[src/rtl/wb_arbiter.sv]
// rtl/wb_arbiter.sv - writeback FIFO arbiter (LSU over ALU) with per-register pending-write scoreboard
module wb_arbiter #(
  parameter int BITSIZE = 32,
  parameter int DEPTH   = 4
) (
  input  logic               clk,
  input  logic               rstn_i,
  input  logic               flush_i,
  input  logic               issue_valid_i,
  input  logic [4:0]         issue_rd_i,
  input  logic               alu_valid_i,
  output logic               alu_ready_o,
  input  logic [4:0]         alu_rd_i,
  input  logic [BITSIZE-1:0] alu_data_i,
  input  logic               lsu_valid_i,
  output logic               lsu_ready_o,
  input  logic [4:0]         lsu_rd_i,
  input  logic [BITSIZE-1:0] lsu_data_i,
  input  logic [4:0]         rs1_i,
  input  logic [4:0]         rs2_i,
  output logic               rs1_busy_o,
  output logic               rs2_busy_o,
  output logic               rf_we_o,
  output logic [4:0]         rf_rd_o,
  output logic [BITSIZE-1:0] rf_data_o
);
  localparam int PTR_W = $clog2(DEPTH);
  localparam int CNT_W = $clog2(DEPTH + 1);

  logic [4:0]         fifo_rd_q   [DEPTH];
  logic [BITSIZE-1:0] fifo_data_q [DEPTH];
  logic [PTR_W-1:0]   wr_ptr_q, wr_ptr_d;
  logic [PTR_W-1:0]   rd_ptr_q, rd_ptr_d;
  logic [CNT_W-1:0]   count_q, count_d;
  logic [1:0]         pend_q [32];
  logic [1:0]         pend_d [32];

  logic               full, empty, lsu_acc, alu_acc, push, pop;
  logic [4:0]         push_rd, head_rd;
  logic [BITSIZE-1:0] push_data;
  logic [31:0]        inc_vec, dec_vec;

  function automatic logic reserved(input logic [4:0] r);
    return (r == 5'd0) || (r == 5'd31);
  endfunction

  assign full  = (count_q == CNT_W'(DEPTH));
  assign empty = (count_q == '0);

  // Readies are gated by rstn_i so they drop the moment reset asserts.
  assign lsu_ready_o = rstn_i && !full && !flush_i;
  assign alu_ready_o = rstn_i && !full && !flush_i && !lsu_valid_i;

  assign lsu_acc   = lsu_valid_i && lsu_ready_o;
  assign alu_acc   = alu_valid_i && alu_ready_o;
  assign push_rd   = lsu_acc ? lsu_rd_i : alu_rd_i;
  assign push_data = lsu_acc ? lsu_data_i : alu_data_i;
  assign push      = (lsu_acc || alu_acc) && !reserved(push_rd);
  assign pop       = !empty;
  assign head_rd   = fifo_rd_q[rd_ptr_q];

  assign rf_we_o   = !empty;
  assign rf_rd_o   = empty ? '0 : head_rd;
  assign rf_data_o = empty ? '0 : fifo_data_q[rd_ptr_q];

  assign rs1_busy_o = (pend_q[rs1_i] != 2'd0);
  assign rs2_busy_o = (pend_q[rs2_i] != 2'd0);

  assign inc_vec = (issue_valid_i && !reserved(issue_rd_i)) ? (32'd1 << issue_rd_i) : 32'd0;
  assign dec_vec = pop ? (32'd1 << head_rd) : 32'd0;

  always_comb begin
    wr_ptr_d = wr_ptr_q;
    rd_ptr_d = rd_ptr_q;
    count_d  = count_q;
    if (flush_i) begin
      rd_ptr_d = '0;
      wr_ptr_d = '0;
      count_d  = '0;
    end else begin
      if (push) wr_ptr_d = wr_ptr_q + PTR_W'(1);
      if (pop)  rd_ptr_d = rd_ptr_q + PTR_W'(1);
      count_d = count_q + CNT_W'(push) - CNT_W'(pop);
    end
  end

  // Counters saturate at 3 and floor at 0; a same-edge inc and dec cancel.
  always_comb begin
    for (int i = 0; i < 32; i++) begin
      pend_d[i] = pend_q[i];
      if (flush_i) begin
        pend_d[i] = 2'd0;
      end else if (inc_vec[i] && !dec_vec[i]) begin
        if (pend_q[i] != 2'd3) pend_d[i] = pend_q[i] + 2'd1;
      end else if (dec_vec[i] && !inc_vec[i]) begin
        if (pend_q[i] != 2'd0) pend_d[i] = pend_q[i] - 2'd1;
      end
    end
  end

  always_ff @(posedge clk or negedge rstn_i) begin
    if (!rstn_i) begin
      wr_ptr_q <= '0;
      rd_ptr_q <= '0;
      count_q  <= '0;
      for (int i = 0; i < 32; i++) pend_q[i] <= 2'd0;
    end else begin
      wr_ptr_q <= wr_ptr_d;
      rd_ptr_q <= rd_ptr_d;
      count_q  <= count_d;
      for (int i = 0; i < 32; i++) pend_q[i] <= pend_d[i];
    end
  end

  always_ff @(posedge clk) begin
    if (push) begin
      fifo_rd_q[wr_ptr_q]   <= push_rd;
      fifo_data_q[wr_ptr_q] <= push_data;
    end
  end
endmodule

[config.mk]
export PLATFORM = asap7
export DESIGN_NAME = wb_arbiter
export DESIGN_NICKNAME = d
export VERILOG_FILES = /design/src/rtl/wb_arbiter.sv
export SDC_FILE = /design/constraint.sdc
export NUM_CORES = 1
export LEC_CHECK = 0
export BUFFER_PORTS_ARGS = -buffer_cell BUFx4_ASAP7_75t_R
export CORE_MARGIN = 1
export CORE_UTILIZATION = 54
export CORNER = BC
export CTS_CLUSTER_SIZE = 14
export DETAILED_ROUTE_END_ITERATION = 16
export PLACE_DENSITY = 0.75
export SLEW_MARGIN = 20
export SYNTH_ARGS = -nofsm -noshare
export SYNTH_HDL_FRONTEND = slang
export SYNTH_SLANG_ARGS = --single-unit
[constraint.sdc]
# times in ps, capacitances in fF
create_clock -name clk -period 300 [get_ports clk]
set_input_delay 15 -clock clk [delete_from_list [all_inputs] [get_ports clk]]
set_output_delay 15 -clock clk [all_outputs]
set_load 5 [all_outputs]
==> run metrics, run 1 <==
FILL cells ~1900; Final nets about 2100; Worst Max-Slew Pin Slew approximately 160 ps; total number of vias 15968; I/O pins between 100 and 150; top cell type by total area after synthesis DFFHQNx1; Worst setup SP type flop; GPL Wtd Cong 0.5908; clock root buffer BUFx4; Synth-to-Final Area Change 18.93%; crit end category output pin; endpoints failing hold 0; drt pass-1 iters 6; synth warn 1; Adder-Cell Fraction of Synth Area 0; top post-synthesis cells by area DFFHQNx1 (22%), DFFASRHQNx1 (14%), NAND2x1 (12%), OA21x2 (10%), OA211x2 (6.3%); crit path max fanout 54; post-route ant nets 0; vias in the first global route about 15000; PwrDens between 15000 and 20000 mW/mm^2; top cell type's share of synthesized area 0.2198; main combinational cell family by area after synthesis compound AO/OA/AOI/OAI gates; Setup TNS 0 ps; Worst Skew ~5.4 ps; P_leak approximately 150 nW; status completed; Compound-Gate Fraction of Synth Area 0.2844; reg-to-reg slack, setup around 10 ps; Skew-Pair Late Insertion Delay 76 ps; Post-Syn Area just under 200 um^2; number of remaining DRC errors 0; top achievable clock speed around 3400 MHz; Antenna diodes 0; Max Root-Sink Buffers 3; die height 21.07 um; DRT Wirelength between 4 and 5 mm; Synth Area per Inst between 0.1 and 0.15 um^2; period utilization 0.9745; XOR/XNOR Fraction of Synth Area 0.0008168; simple-gate portion of the synthesized area 0.2780; DIE WIDTH 21.07 um; asr flop ratio synth 0.3242; slew margin rel. 0.4928; max-slew violations 0; first-pass GRT wire length roughly 7 mm; largest net degree at the start of global routing 117; Syn Inst Count about 1600; # setup viols final 0; RSZ-0062 raised after global routing false; Final min period 292.4 ps; Register Area approximately 70 um^2; Final Power 3.507 mW; Port Buf Inserts roughly 140; Starting Density 0.5466; CTS tree done; layout cell share with drive strength beyond 1 0.4100; hpwl dp around 3.0 mm; TritonCTS Buffers 27; GRT overflow 0; post-synth cell types 36; worst path arrival time around 280 ps; 1st-iter DRT viols approximately 290; Sink Count 219; Max Cap Viol 0; Main synth FF type DFFHQNx1; Total Die Area around 440 um^2; sequential-to-total area share from yosys stat 0.3568; Max VDD drop 0.005496 V; total core area 359.3 um^2; WP data required around 290 ps; htree depth 1; Reg clk slew, reported paths 12 ps; Hold Path Class input pin to flop; Avg Vias per Cell approximately 7.5; Rows 70; GR Util All Layers 0.1213; Critical Setup Path Class flop to output pin; #FFs+latches synth between 200 and 250; routed len/inst between 2 and 2.5 um; Multi-input gate area roughly 110 um^2
## metrics by stage
stage                     utilization  hold slack (ps)  instances  instance area (um^2)  worst slack, ps
after floorplan                     -           -1.904       1679                 199.4            22.47
after global placement         0.5894            43.27       1877                 211.7            10.40
after detailed placement       0.5894            41.05       1877                 211.7            7.203
after global routing           0.6501           0.9109       2123                 233.5           0.3843
final                          0.6501            2.548       2123                 233.5            7.647
after CTS                      0.6446           0.5717       2110                 231.6            3.938
## sequential cells by signal (all words and copies together) (netlist names)
| signal | count |
|---|---|
| fifo_data_q | 128 |
| wr_ptr_q | 2 |
| rd_ptr_q | 2 |
| pend_q | 64 |
| fifo_rd_q | 20 |
| count_q | 3 |
## final cells by class
class,count,share of cell area
repair buffers,369,0.1420
inverters,145,0.02722
clock buffers,43,0.02516
multi-input cells,1134,0.4738
tie cells,71,0.01330
flip-flops and latches,219,0.3000
well taps,140,0.01748
clock inverters,2,0.0009989
## routing by layer
metal	track usage	vias to the layer above	wire length, um
M1	-	6181	-
M2	0.2750	8678	1607
M3	0.2621	971	2325
M4	0.02488	138	482
M5	0.02461	0	145
M6	0	0	0
M7	0	-	0
## worst paths after layout
kind	from	end	cells past startpoint
worst min-delay path	lsu_valid_i	wr_ptr_q[0]$_DFFE_PN0P_	6
worst max register to register	count_q[2]$_DFF_PN0_	fifo_data_q[1][22]$_DFFE_PP_	10
worst min register to register	pend_q[1]$_DFFE_PN0P_	pend_q[1]$_DFFE_PN0P_	1
min in group asynchronous	rstn_i	pend_q[4]$_DFFE_PN0P_	6
worst max-delay path	rd_ptr_q[1]$_DFFE_PN0P_	rf_data_o[5]	6
max in group asynchronous	rstn_i	pend_q[28]$_DFFE_PN0P_	7
## cell usage in the layout, fill, tap and decap left out, drive strengths merged
cell type and count:
OR4 25, NAND2 274, OA211 106, OA21 200, DFFHQN 148, OA31 2
BUF 412, OR5 6, AND3 123, AOI211 7, AO22 2, NAND3 7
AOI22 1, OR3 46, INV 147, TIEHI 71, AND2 48, OAI21 14
AO21 127, AO33 1, XNOR2 1, AND4 19, AOI21 53, DFFASRHQN 71
AO32 3, AOI221 3, AO211 1, OR2 35, NOR2 24, OAI22 1
NOR3 1, AO221 4
## logic make-up after synthesis
group           after synthesis
other cells                   1
flops                       219
compound gates              525
buf+inv                     255
simple gates                608
xor+xnor                      1
## cell usage after synthesis, types with 2 or more instances
master / number
BUFx6f: 9
OA211x2: 106
DFFHQNx1: 148
AO221x1: 4
AND4x1: 19
OA31x2: 2
OR3x1: 46
BUFx3: 9
AOI221x1: 3
OR4x1: 25
BUFx2: 87
AND2x2: 48
AO32x1: 3
INVx1: 145
AO22x1: 2
NOR2x1: 24
NAND2x1: 274
BUFx12f: 2
AOI21x1: 53
OR2x2: 35
AND3x1: 123
OA21x2: 200
NAND3x1: 7
AO21x1: 127
DFFASRHQNx1: 71
AOI211x1: 7
OR5x1: 6
BUFx4f: 3
OAI21x1: 14
## critical path, stage by stage (launching register included)
cell and delay, ps:
DFFASRHQNx1 48, BUFx10 26, BUFx16f 31, NAND2x1 11
OA211x2 20, OA21x2 16, BUFx4 21
## what timing repair did
action / CTS / global route
hold buffers: 187 / 0
cloned: 0 / 5
setup endpoints to repair: 29 / 53
gates resized for setup: 0 / 9
hold endpoints to repair: 267 / 0
setup buffers: 1 / 7
pin swaps: 0 / 0
## power breakdown
part           switching (mW)  internal, mW
sequential              0.151          1.26
clock                   0.403         0.479
combinational           0.551         0.663
total                    1.10          2.40
Power figures use the tool's default switching activity.
==> run 2: changes to the inputs <==
--- a/config.mk
+++ b/config.mk
@@ -7,4 +7,5 @@
 export LEC_CHECK = 0
 export BUFFER_PORTS_ARGS = -buffer_cell BUFx4_ASAP7_75t_R
+export CORE_ASPECT_RATIO = 0.7
 export CORE_MARGIN = 1
 export CORE_UTILIZATION = 54
==> constraint.sdc (replaced) <==
# times in ps, capacitances in fF
create_clock -name clk -period 300 [get_ports clk]
set_input_delay 15 -clock clk [delete_from_list [all_inputs] [get_ports clk]]
set_output_delay 15 -clock clk [all_outputs]
set_load 2 [all_outputs]
==> run metrics, run 2 (same netlist as run 1, synthesis figures left out) <==
Max Cap Viol 0 (unchanged); FILL cells 1916 (+2.0%); layout cell share with drive strength beyond 1 0.3783 (-0.03166); CP Capture Point fifo_data_q[0][17]$_DFFE_PP_; crit path launch count_q[1]$_DFF_PN0_; Setup TNS 0 ps (unchanged); reg2reg end fifo_data_q[0][17]$_DFFE_PP_; Total Die Area 445.1 um^2 (+0.27%); Reg clk slew, reported paths 11 ps (about the same); most frequent cells in the layout NAND2x1 (274), OA21x2 (200), DFFHQNx1 (148); Final WS setup 4.717 ps (-2.930 ps); die height 17.95 um (-15%); status completed; post-route ant nets 0 (unchanged); Hold Path Class input pin to flop; Synth-to-Final Area Change 15.31%; period utilization 0.9843 (+0.009767); PwrDens 15850 mW/mm^2 (+5.5%); Critical Setup Path Class flop to flop; endpoints failing hold 0 (unchanged); Sink Count 219 (unchanged); DIE WIDTH 24.79 um (+18%); Max Root-Sink Buffers 3 (unchanged); Worst setup SP type flop; Final min period 295.3 ps (+2.930 ps); P_leak 142.5 nW (-3.9%); Worst R2R Start count_q[1]$_DFF_PN0_; WP data required 355 ps (+70 ps); Port Buf Inserts 136 (unchanged); largest net degree at the start of global routing 57 (-51%); first-pass GRT wire length 7.037 mm (-0.40%); RSZ-0062 raised after global routing false; Rows 58 (-17%); TritonCTS Buffers 19 (-30%); crit end category flop; min-delay src alu_data_i[16]; Antenna diodes 0 (unchanged); GPL Wtd Cong 0.6136 (+3.9%); vias in the first global route 13681 (-6.0%); I/O pins 137 (unchanged); largest register by flop count fifo_data_q; most common cell after layout, fill and taps aside NAND2x1; Skew-Pair Late Insertion Delay 68 ps (-8 ps); hpwl dp 3.110 mm (+4.5%); Worst Skew 6.634 ps (+1.199 ps); DRT Wirelength 4.540 mm (-0.42%); GRT overflow 0 (unchanged); Avg Vias per Cell 7.885 (+4.8%); CTS tree done; clock root buffer BUFx8; total core area 356.0 um^2 (-0.90%); Final nets 1970 (-4.5%); Worst Max-Slew Pin Slew 169.5 ps (+7.233 ps); number of remaining DRC errors 0 (unchanged); routed len/inst 2.272 um (+5.8%); Starting Density 0.5516 (+0.004970); # setup viols final 0 (unchanged); top achievable clock speed 3387 MHz (-0.99%); max-slew violations 0 (unchanged); crit path max fanout 42 (-22%); Max VDD drop 0.006292 V (+14%); reg-to-reg slack, setup 5 ps (-6 ps); total number of vias 15755 (-1.3%); Largest register FFs 128 (unchanged); drt pass-1 iters 4 (-2); Top Registers fifo_data_q: 128 flops, pend_q: 64 flops, fifo_rd_q: 20 flops; htree depth 1 (unchanged); R2R cell count 9 (-1); 1st-iter DRT viols 399 (+37%); worst path arrival time 350 ps (+73 ps); pre-CTS setup slack 8.602 ps (+1.399 ps); GR Util All Layers 0.1206 (-0.0006288); slew margin rel. 0.4702 (-0.02260)
## run 2: changes by cell type in the layout (fill, tap and decap cells not counted), moves of 2 or more
cell / previous run / this run
BUFx2: 198 / 112
BUFx8: 27 / 3
BUFx16f: 1 / 16
BUFx3: 25 / 31
BUFx4: 140 / 136
BUFx4f: 5 / 1
BUFx6f: 14 / 12
INVx6: 2 / 0
## run 2: final cells by class
cell class,instances,area (um^2),share of cell area
Inverter,145,6.357,0.02807
Clock buffer,27,6.605,0.02917
Sequential cell,219,70.07,0.3095
Multi-Input combinational cell,1134,110.6,0.4887
Tie cell,71,3.106,0.01372
Tap cell,116,3.383,0.01494
Timing Repair Buffer,285,26.11,0.1153
Clock inverter,1,0.1458,0.0006439
## run 2: how the worst min path moves through the flow
stage,to,depth (start not counted)
after floorplan,count_q[0]$_DFF_PN0_,0
after global placement,pend_q[21]$_DFFE_PN0P_,2
after detailed placement,pend_q[21]$_DFFE_PN0P_,2
after CTS,fifo_data_q[1][25]$_DFFE_PP_,4
after global routing,fifo_data_q[1][16]$_DFFE_PP_,4
final,fifo_data_q[1][16]$_DFFE_PP_,4
## run 2: critical path: stages (launching register included)
cell and delay [ps]:
DFFASRHQNx1 46, AND2x2 21, AO211x2 27, INVx2 13, AND3x1 14, OA211x2 29, OR5x2 47, BUFx6f 24
NAND2x1 19, OA21x2 18
## run 2: where the power goes
group | switching (mW) | internal [mW]
registers | 0.152 | 1.26
clock network | 0.427 | 0.609
logic | 0.509 | 0.630
total | 1.09 | 2.50
## run 2: metal layers
layer  routed length, um  GRT usage
M3                  2017     0.2238
M5                   129    0.02100
M6                     7          0
M7                     0          0
M4                   599    0.02810
M2                  1786     0.3185
## run 2: stage by stage
stage,power [mW],hold slack [ps],utilization,instance area (um^2),cells
after global placement,2.522,41.45,0.5949,211.8,1863
after floorplan,2.334,-1.904,-,199.4,1679
after CTS,3.589,0.05430,0.6352,226.1,1995
final,3.588,1.238,0.6360,226.4,1998
after detailed placement,2.531,41.85,0.5949,211.8,1863
after global routing,3.688,0.2594,0.6360,226.4,1998
## run 2: repair_timing
item / 4_1_cts / 5_1_grt
hold buffers: 104 / 1
setup buffers: 0 / 2
resized for setup: 0 / 3
endpoints found under the setup margin: 0 / 25
hold endpoints to repair: 238 / 2
